File: src/rtl/inst_fetch_queue_way0.sv
// Instruction fetch queue feeding the way0 decoder.
//
// Buffers fetch responses (instruction word, address and a 2-bit packet ID)
// in a small circular FIFO. There is no bypass path: an entry written in one
// cycle becomes visible at the head in the following cycle.
//
// Ports:
//   clk          - single clock, all state updates on the rising edge
//   rst          - synchronous active-high reset
//   flush_i      - pipeline redirect, discards every queued entry
//   fetchValid_i - fetch response carries a valid instruction
//   fetchInst_i  - fetched instruction word
//   fetchAddr_i  - address of the fetched instruction
//   fetchReady_o - queue can accept a fetch response this cycle
//   valid_o      - head entry valid toward the way0 decoder
//   inst_o       - head instruction word
//   instAddr_o   - head instruction address
//   way0_pID_o   - packet ID tag of the head entry
//   ready_i      - decoder accepts the head this cycle
//   count_o      - current occupancy
module inst_fetch_queue_way0 #(
  parameter int DEPTH  = 4,
  parameter int ADDR_W = 32
) (
  input  logic                       clk,
  input  logic                       rst,
  input  logic                       flush_i,
  input  logic                       fetchValid_i,
  input  logic [31:0]                fetchInst_i,
  input  logic [ADDR_W-1:0]          fetchAddr_i,
  output logic                       fetchReady_o,
  output logic                       valid_o,
  output logic [31:0]                inst_o,
  output logic [ADDR_W-1:0]          instAddr_o,
  output logic [1:0]                 way0_pID_o,
  input  logic                       ready_i,
  output logic [$clog2(DEPTH):0]     count_o
);

  localparam int PTR_W = $clog2(DEPTH);
  localparam int CNT_W = PTR_W + 1;
  localparam logic [CNT_W-1:0] FULL_COUNT = CNT_W'(DEPTH);

  logic [31:0]       inst_mem [DEPTH];
  logic [ADDR_W-1:0] addr_mem [DEPTH];
  logic [1:0]        pid_mem  [DEPTH];

  logic [PTR_W-1:0] wr_ptr;
  logic [PTR_W-1:0] rd_ptr;
  logic [CNT_W-1:0] count;
  logic [1:0]       pid_ctr;

  logic push;
  logic pop;

  // Readiness depends only on occupancy, so a full queue never accepts a
  // fetch even when the decoder is popping in the same cycle.
  assign fetchReady_o = (count < FULL_COUNT);
  assign valid_o      = (count != '0);
  assign count_o      = count;

  assign push = fetchValid_i && fetchReady_o && !flush_i && !rst;
  assign pop  = valid_o && ready_i && !flush_i && !rst;

  assign inst_o     = inst_mem[rd_ptr];
  assign instAddr_o = addr_mem[rd_ptr];
  assign way0_pID_o = pid_mem[rd_ptr];

  // Entry storage is never cleared; occupancy alone decides what is valid.
  always_ff @(posedge clk) begin
    if (push) begin
      inst_mem[wr_ptr] <= fetchInst_i;
      addr_mem[wr_ptr] <= fetchAddr_i;
      pid_mem[wr_ptr]  <= pid_ctr;
    end
  end

  // Pointers wrap naturally because DEPTH is a power of two. Flush clears
  // the queue but keeps the packet ID counter running, so tags issued after
  // a redirect never alias the last tag issued before it.
  always_ff @(posedge clk) begin
    if (rst) begin
      wr_ptr  <= '0;
      rd_ptr  <= '0;
      count   <= '0;
      pid_ctr <= '0;
    end else if (flush_i) begin
      wr_ptr <= '0;
      rd_ptr <= '0;
      count  <= '0;
    end else begin
      if (push) begin
        wr_ptr  <= wr_ptr + PTR_W'(1);
        pid_ctr <= pid_ctr + 2'd1;
      end
      if (pop) begin
        rd_ptr <= rd_ptr + PTR_W'(1);
      end
      if (push && !pop) begin
        count <= count + CNT_W'(1);
      end else if (pop && !push) begin
        count <= count - CNT_W'(1);
      end
    end
  end

endmodule

File: config.mk
export PLATFORM = asap7
export DESIGN_NAME = inst_fetch_queue_way0
export DESIGN_NICKNAME = d
export VERILOG_FILES = /design/src/rtl/inst_fetch_queue_way0.sv
export SDC_FILE = /design/constraint.sdc
export NUM_CORES = 1
export LEC_CHECK = 0
export CORE_ASPECT_RATIO = 1.25
export CORE_MARGIN = 0.5
export CORE_UTILIZATION = 30
export CORNER = BC
export CTS_CLUSTER_DIAMETER = 40
export DETAILED_ROUTE_END_ITERATION = 10
export DONT_BUFFER_PORTS = 1
export PLACE_DENSITY = 0.45
export REMOVE_ABC_BUFFERS = 1
export SLEW_MARGIN = 25
export SYNTH_ARGS = -nofsm -noshare
export SYNTH_HDL_FRONTEND = slang
export SYNTH_SLANG_ARGS = --single-unit
export TNS_END_PERCENT = 30
File: constraint.sdc
# times in ps, capacitances in fF
create_clock -name clk -period 420 [get_ports clk]
set_clock_uncertainty 5 [all_clocks]
set_input_delay 63 -clock clk [delete_from_list [all_inputs] [get_ports clk]]
set_output_delay 63 -clock clk [all_outputs]
set_load 5 [all_outputs]
==> reports/metrics.cfg, run 1 <==
[outcome]
status = finished clean

[worst_setup_path]
r2r_start = count_o[2]
end_kind = output port
crit_chain = BUFx3 -> OA211x2 -> AO21x1
critPathMaxFanout = 51
worst-path-buf-inv = 1
cp.arrival_ps = 293
cp-start-kind = flip-flop
worst_path_largest_cell_delay_ps = 102
critical_path.top_delay_family = flip-flops
crit_slowest_cell = DFFHQNx3
r2r_slack_ps = 131
path_class = reg2out
worstPathRequired_ps = 352

[place]
hpwlAfterDp_microns = 2090
io_buffer_count = 0
place.gp.congestion = 0.506
post-place-ws_ps = 126
dp.cells = 1552

[finish]
n_antenna_cell = 0
fillers = 2760
layout.cells.non_filler = 1646
multiInputGateArea_sq_um = 82.4
final_util_pct = 32.5
drive_gt1_share_pct = 16.4
regArea_sq_um = 80.2
nets = 1506
synthToLayoutAreaGrowth_pct = 7.14

[die]
initial_core_util_pct = 30.3
fp.dieW_microns = 22.8
dieArea_sq_um = 642
core-area_sq_um = 586
boundaryPins = 140
die_y_microns = 28.2
num_rows = 100

[yosys]
yosys_warnings = 1
ys.flop_type = DFFHQNx1
synth_cells = 1424
async_flop_share_pct = 0
ys_seq_area_share_pct = 45.2
ys_types = 31
synth_seq_cells = 275
synth.avg_cell_area_sq_um = 0.125
synth_area_sq_um = 178

[run]
cap_violations = 0

[route]
wl_m3_microns = 1530
finalWirelength_microns = 3440
drtIter0Drc = 275
firstDrtPassIters = 4
wl_per_cell_microns = 2.09
via_count = 10800
drc = 0
drtAntennaViolNets = 0
dr_wl_m4_microns = 241
m2_length_microns = 1560
viasPerCell = 6.54

[timing]
worst_slack_ps = 58.9
setup_viol = 0
rsz0062_at_grt = false
report.final.hold_viol_count = 0
fmax_mhz = 2770
tightest_slew_ps = 187
slew_headroom_pct = 41.6
finalSetupTns_ps = 0
min_period_ps = 361
fin_crit_sh_pct = 86.0
maxSlewViolCount = 0

[power_and_ir_drop]
ir_drop_mv = 5.71
power_mw = 2.76
p_per_area_mw_per_mm2 = 14500
p_leak_nw = 115

[cts]
path_clk_slew_ps = 16
cts_tree = done
clkSinkCount = 275
cts_max_path_buffers = 3
cts_root_buffer = BUFx8
cts_buffers = 16
cts_resized = 0
insertion_delay_ps = 65
htree_levels = 1

[hold_path]
min_from = fetchAddr_i[15]
hp-class = in2reg

[grt]
grt_max_degree = 67
gr-total-overflow = 0
grt.total_usage_pct = 6.39
grt_pass1_vias = 9991
grt_pass1_wl_microns = 5270

[cell type report]
type                    count  area share, %
inverters                 147           3.39
flip-flops and latches    275           42.2
clock inverters             2          0.253
multi-input cells         897           43.3
repair buffers             99           4.44
clock buffers              26           3.39
well taps                 200           3.06
[routing by layer]
| layer | share of wire, % | global-route usage [%] | vias to the layer above |
|---|---|---|---|
| M2 | 45 | 16.0 | 5719 |
| M3 | 45 | 12.2 | 336 |
| M1 | - | - | 4615 |
| M5 | 2.9 | 1.41 | 0 |
| M6 | 0 | 0 | 0 |
| M4 | 7.0 | 1.82 | 100 |
| M7 | 0 | 0 | - |
[state kept, by name (all words and copies together), names as in the netlist, named ones only]
register and cells:
addr_mem 128, inst_mem 128, count_o 3, wr_ptr 2, rd_ptr 2, pid_mem 8
pid_ctr 2
[report_power, final]
group | leakage, nW | internal (mW) | switching (mW)
clock network | 6.49 | 0.428 | 0.361
registers | 38.8 | 1.26 | 0.128
logic | 69.6 | 0.303 | 0.277
total | 115 | 1.99 | 0.766
[logic make-up (layout without fill, tap and decap cells)]
kind of cell	after synthesis	count (layout)	synth area share, %
flops	275	275	45.2
xor+xnor	4	4	0.361
compound gates	471	471	24.7
simple gates	421	421	21.2
buf+inv	252	274	8.47
fa+ha+maj	1	1	0.115
[repair_timing]
| item | in CTS | in global routing |
|---|---|---|
| setup buffers | 0 | 0 |
| hold buffers | 66 | 0 |
| endpoints found under the hold margin | 258 | 0 |
[worst paths after layout]
| kind | endpoint | cells past startpoint |
|---|---|---|
| setup / recovery | inst_o[4] | 3 |
| hold / removal | addr_mem[2][15] | 2 |
| setup reg to reg | count_o[1] | 8 |
| hold reg to reg | pid_mem[3][0] | 2 |
[stage by stage]
stage / hold slack (ps) / cell area, sq um
after floorplan: 40.1 / 169
after global placement: 41.3 / 179
after detailed placement: 41.0 / 179
after CTS: 1.20 / 190
after global routing: 2.01 / 190
final: 7.07 / 190
[cells in the mapped netlist (3+ instances only)]
cell type,instances,area [sq um]
AND2x2,5,0.437
AND3x1,4,0.350
AND5x2,3,0.875
AO21x1,379,33.2
AO21x2,10,1.02
BUFx2,80,5.83
BUFx3,17,1.49
BUFx4f,4,0.467
DFFHQNx1,275,80.2
INVx1,146,6.39
NAND2x1,76,6.65
NOR2x1,322,28.2
OA211x2,68,7.93
OA21x2,9,0.919
[cells in the final DEF, fill, tap and decap left out, types with 2 or more instances in the layout]
cell type / netlist / final
NOR2x1: 322 / 322
AOI21x1: 2 / 2
AND5x2: 3 / 3
AND3x1: 4 / 4
AND2x2: 5 / 5
XOR2x2: 2 / 2
AO21x2: 10 / 10
BUFx4f: 4 / 3
NAND2x1: 76 / 76
INVx2: 1 / 2
BUFx16f: 0 / 14
AO21x1: 379 / 379
BUFx8: 0 / 3
OR3x1: 2 / 2
BUFx12: 0 / 4
INVx1: 146 / 145
OA211x2: 68 / 68
OR2x2: 2 / 2
OA21x2: 9 / 9
OR4x1: 2 / 2
BUFx6f: 2 / 13
BUFx2: 80 / 68
BUFx3: 17 / 20
DFFHQNx1: 275 / 273
XNOR2x2: 2 / 2
No activity file was read; power rests on OpenSTA's default activity.
==> inputs of run 2 (changes only) <==
- CORE_ASPECT_RATIO: 1.25 -> unset
- clock period: 420 -> 354 ps (I/O delays scaled with it)
==> run 2 against run 1 <==
Utilization increased by 1.8 points. Combinational power up 30%. Global-route usage rose by 0.16 points. Non-clock buffer count rose by 138. Cell count up 7.1%. Flip-flop and latch count unchanged. Routed wire length rose by 2.7%. Worst hold slack worse by 0.48 ps. First-iteration DRC count down 27%. Die area about the same. Critical path depth is the same. Highest routed layer unchanged.
==> reports/metrics.cfg, run 2 (same netlist as run 1, synthesis figures left out) <==
[cts]
cts_hold_buf = 198  ; +200%
cts_buffers = 17  ; +1
cts_max_path_buffers = 3  ; unchanged
path_clk_slew_ps = 15  ; about the same
cts_setup_buffers = 0  ; unchanged
cts_root_buffer = BUFx8
cts_tree = done
insertion_delay_ps = 66  ; about the same
cts_resized = 0  ; unchanged
clkSinkCount = 275  ; unchanged
htree_levels = 1  ; unchanged

[route]
finalWirelength_microns = 3530  ; +2.7%
dr_wl_m4_microns = 205  ; -15%
wl_per_cell_microns = 2.00  ; -4.1%
drtAntennaViolNets = 0  ; unchanged
m2_length_microns = 1630  ; +4.3%
firstDrtPassIters = 4  ; unchanged
drc = 0  ; unchanged
drtIter0Drc = 200  ; -27%
wl_m3_microns = 1600  ; +4.7%
viasPerCell = 6.50  ; -0.68%
via_count = 11500  ; +6.4%

[timing]
report.final.hold_viol_count = 0  ; unchanged
rsz0062_at_grt = false
maxSlewViolCount = 0  ; unchanged
fmax_mhz = 2870
setup_viol = 0  ; unchanged
tightest_slew_ps = 161  ; -25.6 ps
fin_crit_sh_pct = 98.3
min_period_ps = 348
slew_headroom_pct = 49.6  ; +8.0 points
finalHoldWorstSlack_ps = 6.58  ; -0.485 ps

[hold_path]
holdPathStages = 2  ; unchanged
whs_endpoint = wr_ptr[0]
hp-class = in2reg
min_from = flush_i

[finish]
synthToLayoutAreaGrowth_pct = 12.3
reg_top3 = addr_mem x128, inst_mem x128, pid_mem x8
multiInputGateArea_sq_um = 82.4  ; unchanged
nets = 1645  ; +9.2%
drive_gt1_share_pct = 23.7  ; +7.3 points
layout_common_cells = AO21x1 (379), NOR2x1 (322), DFFHQNx1 (273), BUFx2 (199), INVx1 (145)
fillers = 2840  ; +2.9%
final_util_pct = 34.2  ; +1.8 points
final_common_cell = AO21x1
n_antenna_cell = 0  ; unchanged
regArea_sq_um = 80.2  ; unchanged

[run]
cap_violations = 0  ; unchanged

[worst_setup_path]
r2r_start = count_o[2]
cp-start-kind = flip-flop
r2r-end = addr_mem[1][27]
end_kind = output port
r2r_slack_ps = 97  ; -34 ps
cp.arrival_ps = 290  ; -3 ps
worstPathRequired_ps = 296  ; -56 ps
path_class = reg2out
critPathMaxFanout = 44  ; -14%
r2r_cells = 7  ; -1

[die]
boundaryPins = 140  ; unchanged
num_rows = 89  ; -11%
core-area_sq_um = 583  ; -0.59%
initial_core_util_pct = 30.5  ; +0.18 points
die_y_microns = 25.3  ; -10%
dieArea_sq_um = 642  ; about the same
fp.dieW_microns = 25.3  ; +11%

[outcome]
status = finished clean

[power_and_ir_drop]
p_per_area_mw_per_mm2 = 16800  ; +16%
p_leak_nw = 123  ; +7.2%
ir_drop_mv = 4.30  ; -25%

[grt]
grt_max_degree = 67  ; unchanged
gr-total-overflow = 0  ; unchanged
grt_pass1_vias = 10900  ; +9.0%
grt_pass1_wl_microns = 5530  ; +4.8%
grt.total_usage_pct = 6.56  ; +0.16 points

[place]
hpwlAfterDp_microns = 2190  ; +4.7%
place.gp.congestion = 0.521  ; +2.9%
io_buffer_count = 0  ; unchanged

run 2: changes by cell type in the layout (fill, tap and decap cells not counted), sizes merged:
cell and change:
INV +1, CKINVDC -1, BUF +139
run 2: where the power goes:
part	internal, mW	leakage [nW]	switching, mW
logic	0.405	77.7	0.346
clock network	0.516	6.55	0.431
registers	1.49	38.8	0.153
run 2: area by class of cell:
| type | instances | area share (%) |
|---|---|---|
| sequential | 275 | 40.2 |
| inverter | 147 | 3.24 |
| clock buffer | 27 | 3.31 |
| multi-input combinational | 897 | 41.3 |
| tap | 178 | 2.60 |
| timing repair buffer | 237 | 9.27 |
| clock inverter | 2 | 0.0877 |
run 2: how the worst max path moves through the flow:
| stage | start | to | slack, ps | cells past startpoint |
|---|---|---|---|---|
| floorplan | flip-flop | instAddr_o[0] | -445 | 2 |
| global placement | flip-flop | instAddr_o[5] | 96 | 3 |
| detailed placement | flip-flop | instAddr_o[3] | 96 | 3 |
| CTS | flip-flop | instAddr_o[3] | 22 | 3 |
| global route | flip-flop | inst_o[22] | 2 | 3 |
| finish | flip-flop | inst_o[22] | 6 | 3 |
run 2: per-stage QoR:
stage | instances | power [mW] | cell area [sq um] | setup TNS (ps) | worst slack [ps]
global route | 1763 | 3.45 | 200 | 0 | 2.02
global placement | 1536 | 2.35 | 178 | 0 | 95.9
CTS | 1763 | 3.38 | 200 | 0 | 22.1
detailed placement | 1536 | 2.35 | 178 | 0 | 96.0
finish | 1763 | 3.35 | 200 | 0 | 6.04
floorplan | 1319 | 2.30 | 169 | -38922 | -445
run 2: worst max-delay path, stage by stage, from the launching register on:
cell and delay (ps):
DFFHQNx3 86, BUFx6f 36, OA211x2 40, AO21x1 28
run 2: layer usage:
layer / vias up / GRT usage [%] / part of all wire (%)
M1: 4893 / - / -
M2: 6113 / 16.2 / 46
M3: 356 / 12.8 / 45
M4: 95 / 1.74 / 5.8
M5: 0 / 1.25 / 2.5
M6: 0 / 0 / 0
M7: - / 0 / 0
==> inputs of run 3 (changes only) <==
- CELL_PAD_IN_SITES_DETAIL_PLACEMENT: unset -> 0
- CELL_PAD_IN_SITES_GLOBAL_PLACEMENT: unset -> 1
- CORE_UTILIZATION: 30 -> 35
- PLACE_DENSITY: 0.45 -> 0.6
==> run 3 against run 2 <==
Cell count down 0.68%. Critical path depth stayed put. Largest cell class unchanged. Design area decreased by 0.18%. Highest routed layer unchanged. Clock power decreased by 3.4%.
==> reports/metrics.cfg, run 3 (same netlist as run 1, synthesis figures left out) <==
[die]
num_rows = 83  ; -6.7%
fp.dieW_microns = 23.5  ; -7.1%
boundaryPins = 140  ; unchanged
die_y_microns = 23.5  ; -7.1%
initial_core_util_pct = 35.3  ; +4.8 points
core-area_sq_um = 503  ; -14%
dieArea_sq_um = 553  ; -14%

[finish]
drive_gt1_share_pct = 23.7  ; unchanged
final_common_cell = AO21x1
layout.cells.non_filler = 1751  ; -0.68%
final_util_pct = 39.6  ; +5.3 points
final_area_sq_um = 199  ; -0.18%
layout_common_cells = AO21x1 (379), NOR2x1 (322), DFFHQNx1 (273), BUFx2 (197), INVx1 (145)
reg_top3 = addr_mem x128, inst_mem x128, pid_mem x8
nets = 1646  ; +0.061%
synthToLayoutAreaGrowth_pct = 12.1
n_antenna_cell = 0  ; unchanged

[route]
firstDrtPassIters = 4  ; unchanged
drtAntennaViolNets = 0  ; unchanged
viasPerCell = 6.50  ; about the same
wl_per_cell_microns = 1.93  ; -3.7%
drc = 0  ; unchanged
drtIter0Drc = 206  ; +3.0%
finalWirelength_microns = 3370  ; -4.4%
via_count = 11400  ; -0.68%

[worst_setup_path]
r2r_slack_ps = 93  ; -4 ps
cp.arrival_ps = 271  ; -19 ps
path_class = reg2out
worstPathRequired_ps = 296  ; about the same
critPathMaxFanout = 35  ; -20%
cp-start-kind = flip-flop
end_kind = output port

[timing]
slew_headroom_pct = 49.3  ; -0.30 points
finalSetupTns_ps = 0  ; unchanged
report.final.hold_viol_count = 0  ; unchanged
worst_slack_ps = 25.3  ; +19.3 ps
min_period_ps = 329  ; -19.3 ps
tightest_slew_ps = 162  ; +0.952 ps
fin_crit_sh_pct = 92.8  ; -5.4 points
fmax_mhz = 3040  ; +5.9%
setup_viol = 0  ; unchanged
maxSlewViolCount = 0  ; unchanged
rsz0062_at_grt = false

[place]
place.gp.congestion = 0.519  ; -0.46%
io_buffer_count = 0  ; unchanged
post-place-ws_ps = 103  ; +7.21 ps
placed_area_sq_um = 179  ; +0.13%
hpwlAfterDp_microns = 2140  ; -2.2%
dp.cells = 1530  ; -0.39%

[cts]
clkSinkCount = 275  ; unchanged
cts_resized = 0  ; unchanged
path_clk_slew_ps = 13  ; -2 ps
cts_setup_buffers = 0  ; unchanged
cts_root_buffer = BUFx8
cts_max_path_buffers = 3  ; unchanged
htree_levels = 1  ; unchanged
cts_buffers = 16  ; -1
insertion_delay_ps = 68  ; +2 ps
cts_tree = done

[power_and_ir_drop]
ir_drop_mv = 5.96  ; +39%
p_leak_nw = 123  ; about the same
p_per_area_mw_per_mm2 = 16600  ; -0.84%

[hold_path]
hp-class = in2reg

[grt]
grt.total_usage_pct = 7.31  ; +0.75 points
grt_pass1_vias = 10800  ; -0.97%
grt_max_degree = 67  ; unchanged
gr-total-overflow = 0  ; unchanged
grt_pass1_wl_microns = 5360  ; -3.0%

[run]
cap_violations = 0  ; unchanged

[outcome]
status = finished clean

-- run 3: through the flow --
step | total power [mW] | hold WS [ps]
6_report | 3.31 | 1.40
5_1_grt | 3.41 | 0.734
4_1_cts | 3.34 | 0.0379
3_5_place_dp | 2.35 | 41.3
3_3_place_gp | 2.34 | 41.2
2_1_floorplan | 2.30 | 40.1
-- run 3: report_power, final --
| part | switching [mW] | total [mW] | leakage [nW] | internal (mW) |
|---|---|---|---|---|
| registers | 0.152 | 1.65 | 38.8 | 1.49 |
| logic | 0.345 | 0.751 | 77.9 | 0.406 |
| clock network | 0.415 | 0.915 | 6.29 | 0.500 |
| total | 0.912 | 3.31 | 123 | 2.40 |
-- run 3: repair_timing --
| item | 4_1_cts | 5_1_grt |
|---|---|---|
| hold buffers | 194 | 0 |
| setup endpoints to repair | 0 | 0 |
| endpoints found under the hold margin | 260 | 0 |
-- run 3: final cells by class --
type,instances,area (sq um)
Multi-Input combinational cell,897,82.4
Clock inverter,1,0.0729
Sequential cell,275,80.2
Timing Repair Buffer,239,18.8
Clock buffer,26,6.40
Inverter,147,6.46
Fill cell,2555,304
Tap cell,166,4.84
-- run 3: final timing paths --
| check | startpoint | end | depth (start not counted) |
|---|---|---|---|
| max | flip-flop | inst_o[29] | 3 |
| max reg2reg | count_o[2] | addr_mem[1][5] | 7 |
| min reg2reg | pid_mem[0][1] | pid_mem[0][1] | 2 |
| min | fetchInst_i[16] | inst_mem[0][16] | 2 |
-- run 3: critical path, cell delays in order, from the launching register on --
cell	delay (ps)
DFFHQNx3	81
BUFx6f	33
OA211x2	36
AO21x1	28
-- run 3: layer usage --
layer  routed length, microns  vias up  track usage (%)
M4                        190       99             1.86
M6                          0        0                0
M1                          -     4894                -
M2                       1590     6029             18.2
M7                          0        -                0
M3                       1510      357             14.1
M5                         85        0             1.45
